==> src/rtl/game_cmd_encoder.sv <==
// game_cmd_encoder
//   Turns three raw pushbuttons into game commands for the game FSM.
//   Each button goes through a 2-flop synchronizer, a debounce down-counter
//   and a rising-edge detector. Press events are then arbitrated
//   (reset > pause > start), checked against the registered game state and
//   the busy flag, and issued as registered command outputs.
//
// Ports
//   clk         system clock, all state changes on its rising edge
//   reset_n     asynchronous active-low reset
//   btn_start   raw start button, active-high, asynchronous
//   btn_pause   raw pause button, active-high, asynchronous
//   btn_reset   raw reset button, active-high, asynchronous
//   state_code  game state: 000 START, 001 PLAYING, 010 PAUSE, 011 RESET,
//               100 GAMEOVER, 101..111 invalid
//   startGame   one-cycle start command pulse
//   pauseGame   pause request level
//   resetGame   one-cycle game-reset command pulse
//   busy        high while an issued command awaits a state_code change
//   cmd_drop    one-cycle pulse when a press is ignored
//
// Command FSM states
//   state  | meaning
//   S_IDLE | no command outstanding, presses may be accepted
//   S_WAIT | command issued, waiting for state_code to move or timeout
module game_cmd_encoder #(
  parameter int DB_CYCLES   = 250000,
  parameter int ACK_TIMEOUT = 15
) (
  input  logic       clk,
  input  logic       reset_n,
  input  logic       btn_start,
  input  logic       btn_pause,
  input  logic       btn_reset,
  input  logic [2:0] state_code,
  output logic       startGame,
  output logic       pauseGame,
  output logic       resetGame,
  output logic       busy,
  output logic       cmd_drop
);

  localparam int DBW = 20;
  localparam int ATW = 8;
  localparam logic [DBW-1:0] DB_LOAD  = DBW'(DB_CYCLES - 1);
  localparam logic [DBW-1:0] DB_ONE   = DBW'(1);
  localparam logic [ATW-1:0] ACK_LOAD = ATW'(ACK_TIMEOUT);
  localparam logic [ATW-1:0] ACK_ONE  = ATW'(1);

  localparam int B_START = 0;
  localparam int B_PAUSE = 1;
  localparam int B_RESET = 2;

  typedef enum logic {S_IDLE, S_WAIT} cmd_state_t;

  logic [2:0]     btn_raw;
  logic [2:0]     sync1, sync2;
  logic [2:0]     db_lvl, db_dly;
  logic [2:0]     armed;
  logic [2:0]     press;
  logic [1:0]     warm;
  logic [DBW-1:0] db_left [3];

  cmd_state_t     state, state_nxt;
  logic [2:0]     sc_q, sc_lat, sc_lat_nxt;
  logic [ATW-1:0] ack_left, ack_left_nxt;
  logic           start_nxt, pause_nxt, reset_nxt, drop_nxt;
  logic           accept;
  logic           sc_run, sc_idle;

  assign btn_raw = {btn_reset, btn_pause, btn_start};

  // Button front end. db_left is a down-counter of remaining mismatch
  // cycles; zero means no mismatch run is in progress.
  // armed blocks press events until a button has been seen released after
  // reset (warm marks when sync2 first carries real input), so a button
  // held through reset must be let go and pressed again.
  always_ff @(posedge clk or negedge reset_n) begin
    if (!reset_n) begin
      sync1  <= '0;
      sync2  <= '0;
      warm   <= '0;
      db_lvl <= '0;
      db_dly <= '0;
      armed  <= '0;
      press  <= '0;
      for (int i = 0; i < 3; i++) db_left[i] <= '0;
    end else begin
      sync1  <= btn_raw;
      sync2  <= sync1;
      warm   <= {warm[0], 1'b1};
      db_dly <= db_lvl;
      press  <= db_lvl & ~db_dly & armed;
      for (int i = 0; i < 3; i++) begin
        if (sync2[i] == db_lvl[i]) begin
          db_left[i] <= '0;
        end else if (db_left[i] == '0) begin
          if (DB_CYCLES == 1) db_lvl[i] <= ~db_lvl[i];
          else                db_left[i] <= DB_LOAD;
        end else if (db_left[i] == DB_ONE) begin
          db_lvl[i]  <= ~db_lvl[i];
          db_left[i] <= '0;
        end else begin
          db_left[i] <= db_left[i] - DB_ONE;
        end
        if (warm[1] && !sync2[i] && !db_lvl[i]) armed[i] <= 1'b1;
      end
    end
  end

  // state_code is updated by the game FSM on the falling edge, so it is
  // registered once before any decision uses it.
  assign sc_run  = (sc_q == 3'b001) || (sc_q == 3'b010);
  assign sc_idle = (sc_q == 3'b000) || (sc_q == 3'b011) || (sc_q == 3'b100);

  always_comb begin
    state_nxt    = state;
    sc_lat_nxt   = sc_lat;
    ack_left_nxt = ack_left;
    start_nxt    = 1'b0;
    reset_nxt    = 1'b0;
    drop_nxt     = 1'b0;
    pause_nxt    = pauseGame;
    accept       = 1'b0;

    // Only the highest-priority press is considered; the rest are dropped.
    if (press[B_RESET]) begin
      if (press[B_PAUSE] || press[B_START]) drop_nxt = 1'b1;
      if (state == S_IDLE && sc_run) begin
        reset_nxt = 1'b1;
        pause_nxt = 1'b0;
        accept    = 1'b1;
      end else begin
        drop_nxt = 1'b1;
      end
    end else if (press[B_PAUSE]) begin
      if (press[B_START]) drop_nxt = 1'b1;
      if (state == S_IDLE && sc_run) begin
        pause_nxt = ~pauseGame;
        accept    = 1'b1;
      end else begin
        drop_nxt = 1'b1;
      end
    end else if (press[B_START]) begin
      if (state == S_IDLE && sc_idle) begin
        start_nxt = 1'b1;
        accept    = 1'b1;
      end else begin
        drop_nxt = 1'b1;
      end
    end

    if (!sc_run) pause_nxt = 1'b0;

    case (state)
      S_IDLE: begin
        if (accept) begin
          state_nxt    = S_WAIT;
          sc_lat_nxt   = sc_q;
          ack_left_nxt = ACK_LOAD;
        end
      end
      S_WAIT: begin
        // A timeout simply gives up; the command is not reissued.
        if (sc_q != sc_lat || ack_left == ACK_ONE) begin
          state_nxt    = S_IDLE;
          ack_left_nxt = '0;
        end else begin
          ack_left_nxt = ack_left - ACK_ONE;
        end
      end
      default: state_nxt = S_IDLE;
    endcase
  end

  always_ff @(posedge clk or negedge reset_n) begin
    if (!reset_n) begin
      state     <= S_IDLE;
      sc_q      <= '0;
      sc_lat    <= '0;
      ack_left  <= '0;
      startGame <= 1'b0;
      pauseGame <= 1'b0;
      resetGame <= 1'b0;
      cmd_drop  <= 1'b0;
    end else begin
      state     <= state_nxt;
      sc_q      <= state_code;
      sc_lat    <= sc_lat_nxt;
      ack_left  <= ack_left_nxt;
      startGame <= start_nxt;
      pauseGame <= pause_nxt;
      resetGame <= reset_nxt;
      cmd_drop  <= drop_nxt;
    end
  end

  assign busy = (state == S_WAIT);

endmodule

==> config.mk <==
export PLATFORM = asap7
export DESIGN_NAME = game_cmd_encoder
export DESIGN_NICKNAME = d
export VERILOG_FILES = /design/src/rtl/game_cmd_encoder.sv
export SDC_FILE = /design/constraint.sdc
export NUM_CORES = 1
export LEC_CHECK = 0
export BUFFER_PORTS_ARGS = -buffer_cell BUFx4_ASAP7_75t_R
export CORE_UTILIZATION = 41
export CORNER = WC
export CTS_BUF_LIST = BUFx4_ASAP7_75t_R BUFx8_ASAP7_75t_R
export DETAILED_ROUTE_END_ITERATION = 16
export GPL_TIMING_DRIVEN = 0
export PLACE_DENSITY_LB_ADDON = 0.05
export SLEW_MARGIN = 20
export SYNTH_ARGS = -nofsm -noshare
export SYNTH_HDL_FRONTEND = slang
export SYNTH_SLANG_ARGS = --single-unit
==> constraint.sdc <==
# times in ps, capacitances in fF
create_clock -name clk -period 680 [get_ports clk]
set_input_delay 136 -clock clk [delete_from_list [all_inputs] [get_ports clk]]
set_output_delay 136 -clock clk [all_outputs]
set_load 5 [all_outputs]
==> summary.txt <==
Run status
  – Status: complete, no violations

Critical path
  – Worst Path Required: around 540 ps
  – CP Launch Type: register
  – CP Class: register to primary output
  – Reg-to-reg startpoint: db_left[0]
  – R2R setup slack: about 230 ps
  – CP Capture Point: busy
  – CP Max Fanout: 4
  – Worst Setup SP: busy
  – Crit. End Element: primary output
  – Reg2reg end: db_left[18]
  – Max incr delay on CP: 116 ps
  – Slowest cell on crit path: DFFASRHQNx1
  – Worst Reg2Reg Path Length in Cells: 7
  – CP cell instances: INVx1 -> BUFx4
  – Worst Path Arrival: 329 ps

STA
  – Final hold viol count: 0
  – Highest clock rate: 2.15 GHz
  – Endpoints failing setup: 0
  – Least-Margin Pin Slew: 141 ps
  – Max transition margin: 55.9%
  – TNS Setup: 0 ps
  – RSZ-0062 raised after global routing: no
  – Final worst-path cycle share: 68.4%
  – Clock skew: about 7.3 ps
  – Hold Slack: roughly 25 ps
  – Post-layout min period: 465 ps
  – Slew Limit Fails: 0

Die
  – Starting Density: 42.1%
  – DIE AREA: 225 µm²
  – Die Ht: 15.0 µm
  – # IOs: 13
  – Die W: between 10 and 15 µm
  – Core area: 164 µm²
  – Row count: 47

Synth
  – Primary FF master, synth: DFFASRHQNx1
  – Syn Area/Cell: approximately 0.17 µm²
  – Async set-or-reset flop fraction in the synthesized netlist: 100%
  – Synth top area share: 54.2%
  – Register bit total from synthesis: 99
  – YS warnings: 1
  – Mapped Area: 69.3 µm²
  – Sequential element share of the synthesized area: a little over half
  – Cells after Synth: 417
  – Cell variety after synth: 30
  – Synth area leaders: DFFASRHQNx1 (54%), AND2x2 (6.7%), XNOR2x2 (6.3%)
  – Area leader, netlist: DFFASRHQNx1

CTS
  – CTS sink count: 99
  – CTS tree: built
  – Max clock buf depth: 2
  – Setup Fix Bufs, Post-CTS: 0
  – Hold buffer count at cts: 0
  – H-tree depth: 3
  – CTS buffer count: 9
  – Resize count post-CTS: 0
  – Worst-Skew Late Latency: between 90 and 100 ps
  – Worst-path clk slew: 46 ps
  – Root Buffer: BUFx4

Placement
  – Routability cong.: 0.528
  – Detailed Place HPWL: 705 µm
  – Placed cell area: 78.2 µm²
  – Buffers on Ports: 12

Cells and area
  – Fraction of layout instances using a drive strength above 1: 31.7%
  – Final net count: between 500 and 600
  – # diodes: 0
  – Final Cell Area: 80.1 µm²
  – Area grow syn2layout: 15.6%
  – Register Area: ~38 µm²
  – Area of the multi-input gates: roughly 29 µm²
  – Filler instances: between 800 and 900

Detailed routing
  – Routed WL: 1.01 mm
  – WL M2: about 430 µm
  – Antenna violation net count after detailed routing: 0
  – Detailed-route via count: 3967
  – # DRC: 0
  – M4 Wirelength: 50 µm
  – M3 WL post-DR: 508 µm
  – TritonRoute pass-1 iters: 2
  – Iter 0 DRT Violations: 115
  – Drt wl/cell: ~1.6 µm
  – Via/cell ratio: 6.20

Pwr
  – Leakage: 747 nW
  – PD cells: 7000 nW/µm²
  – Peak supply drop: 0.00170 V
  – Power Total: 561 µW

Flow run
  – Max Cap Viol: 0

Global routing
  – Vias in the first global route: 3787
  – Pin count of the biggest net entering global routing: 41
  – Global route total overflow: 0
  – First-pass GRT wire length: 1.76 mm
  – GRT Total Usage: slightly below 6%

Worst hold path
  – Worst hold path type: input port to asynchronous set/reset pin
worst min path at each step:
stage	cells past startpoint	end	from	slack, ps
3_5_place_dp	1	sync2[2]	sync1[2]	68
3_3_place_gp	1	sync2[2]	sync1[2]	68
5_1_grt	1	ack_left[3]	reset_n	17
4_1_cts	1	ack_left[2]	reset_n	21
6_report	1	ack_left[2]	reset_n	25
2_1_floorplan	1	sync2[0]	sync1[0]	67
Yosys cell counts (2+ instances only):
cell and n:
BUFx3 2, AND4x2 5, OR2x2 3, AND3x1 31, OAI21x1 6, XNOR2x2 27, AND5x1 10, AO21x1 11
XOR2x2 8, AND2x2 53, NOR2x1 24, NAND2x1 11, OA21x2 34, AOI21x1 17, OR3x1 4, AND4x1 20
DFFASRHQNx1 99, INVx1 31, BUFx2 7, AOI211x1 4
cell usage in the layout, fill, tap and decap left out:
cell          count
AND3x1           31
OR3x1             4
AND5x1           10
INVx1            31
AOI22x1           1
TIEHIx1         100
INVx3             1
OA21x2           34
INVx4             2
DFFASRHQNx1      99
INVx5             1
OR4x1             1
AND4x2            5
AND3x4            1
MAJx2             1
BUFx2             7
INVx6             1
XOR2x2            8
AND2x2           53
BUFx3             2
CKINVDCx6p67      1
XNOR2x2          27
OR2x2             3
NAND3x1           1
BUFx6f            2
NOR3x1            1
AO32x1            1
AND4x1           20
NOR2x1           24
OAI21x1           6
NAND2x1          11
AO21x1           11
AOI211x1          4
BUFx4            21
BUFx16f           2
AOI21x1          17
AO31x2            1
critical path: cells and delay by family, from the launching register on:
kind / cells / cell delay (ps)
buf+inv: 2 / 116
flops: 1 / 116
layer usage:
metal / vias to the layer above / share of wire, % / global-route usage (%)
M7: - / 0 / 0
M6: 0 / 0 / 0
M5: 0 / 1.9 / 1.60
M4: 18 / 5.0 / 2.06
M3: 109 / 50 / 11.7
M2: 2276 / 43 / 13.7
M1: 1564 / - / -
through the flow:
step                      std cells  worst slack, ps  util [%]
after floorplan                 516              256         -
after global placement          622              239      47.2
after detailed placement        624              239      47.6
after CTS                       640              206      48.7
after global routing            640              194      48.7
final                           640              215      48.7
sequential cells by signal (all words and copies together), names as in the netlist:
| register | flops |
|---|---|
| ack_left | 8 |
| press | 3 |
| pauseGame | 1 |
| sync2 | 3 |
| startGame | 1 |
| db_left | 60 |
| warm | 2 |
| armed | 3 |
| sc_lat | 3 |
| sync1 | 3 |
| sc_q | 3 |
| busy | 1 |
| db_lvl | 3 |
| resetGame | 1 |
| db_dly | 3 |
| cmd_drop | 1 |
where the power goes:
group	switching [mW]	leakage (nW)	total [mW]	internal (mW)
Combinational	0.126	507	0.286	0.160
Sequential	0.0379	213	0.201	0.163
Clock	0.0479	26.6	0.0733	0.0254
final cells by class:
| cell class | instances | area share (%) |
|---|---|---|
| flip-flops and latches | 99 | 46.9 |
| plain buffers | 10 | 1.04 |
| repair buffers | 14 | 2.39 |
| clock inverters | 6 | 1.02 |
| multi-input cells | 276 | 36.8 |
| inverters | 31 | 1.69 |
| tie cells | 100 | 5.46 |
| well taps | 94 | 3.42 |
| clock buffers | 10 | 1.27 |
logic make-up (layout without fill, tap and decap cells):
logic type	after synthesis	count (layout)	synth area share [%]
and+or+nand+nor	165	165	22.3
adders and majority gates	1	1	0.189
buffers and inverters	41	71	3.16
AOI/OAI and AO/OA	75	75	12.0
DFF	99	99	54.2
other	1	100	0.0632
xor gates and xnor gates	35	35	8.11
(Power assumes the default switching activity.)
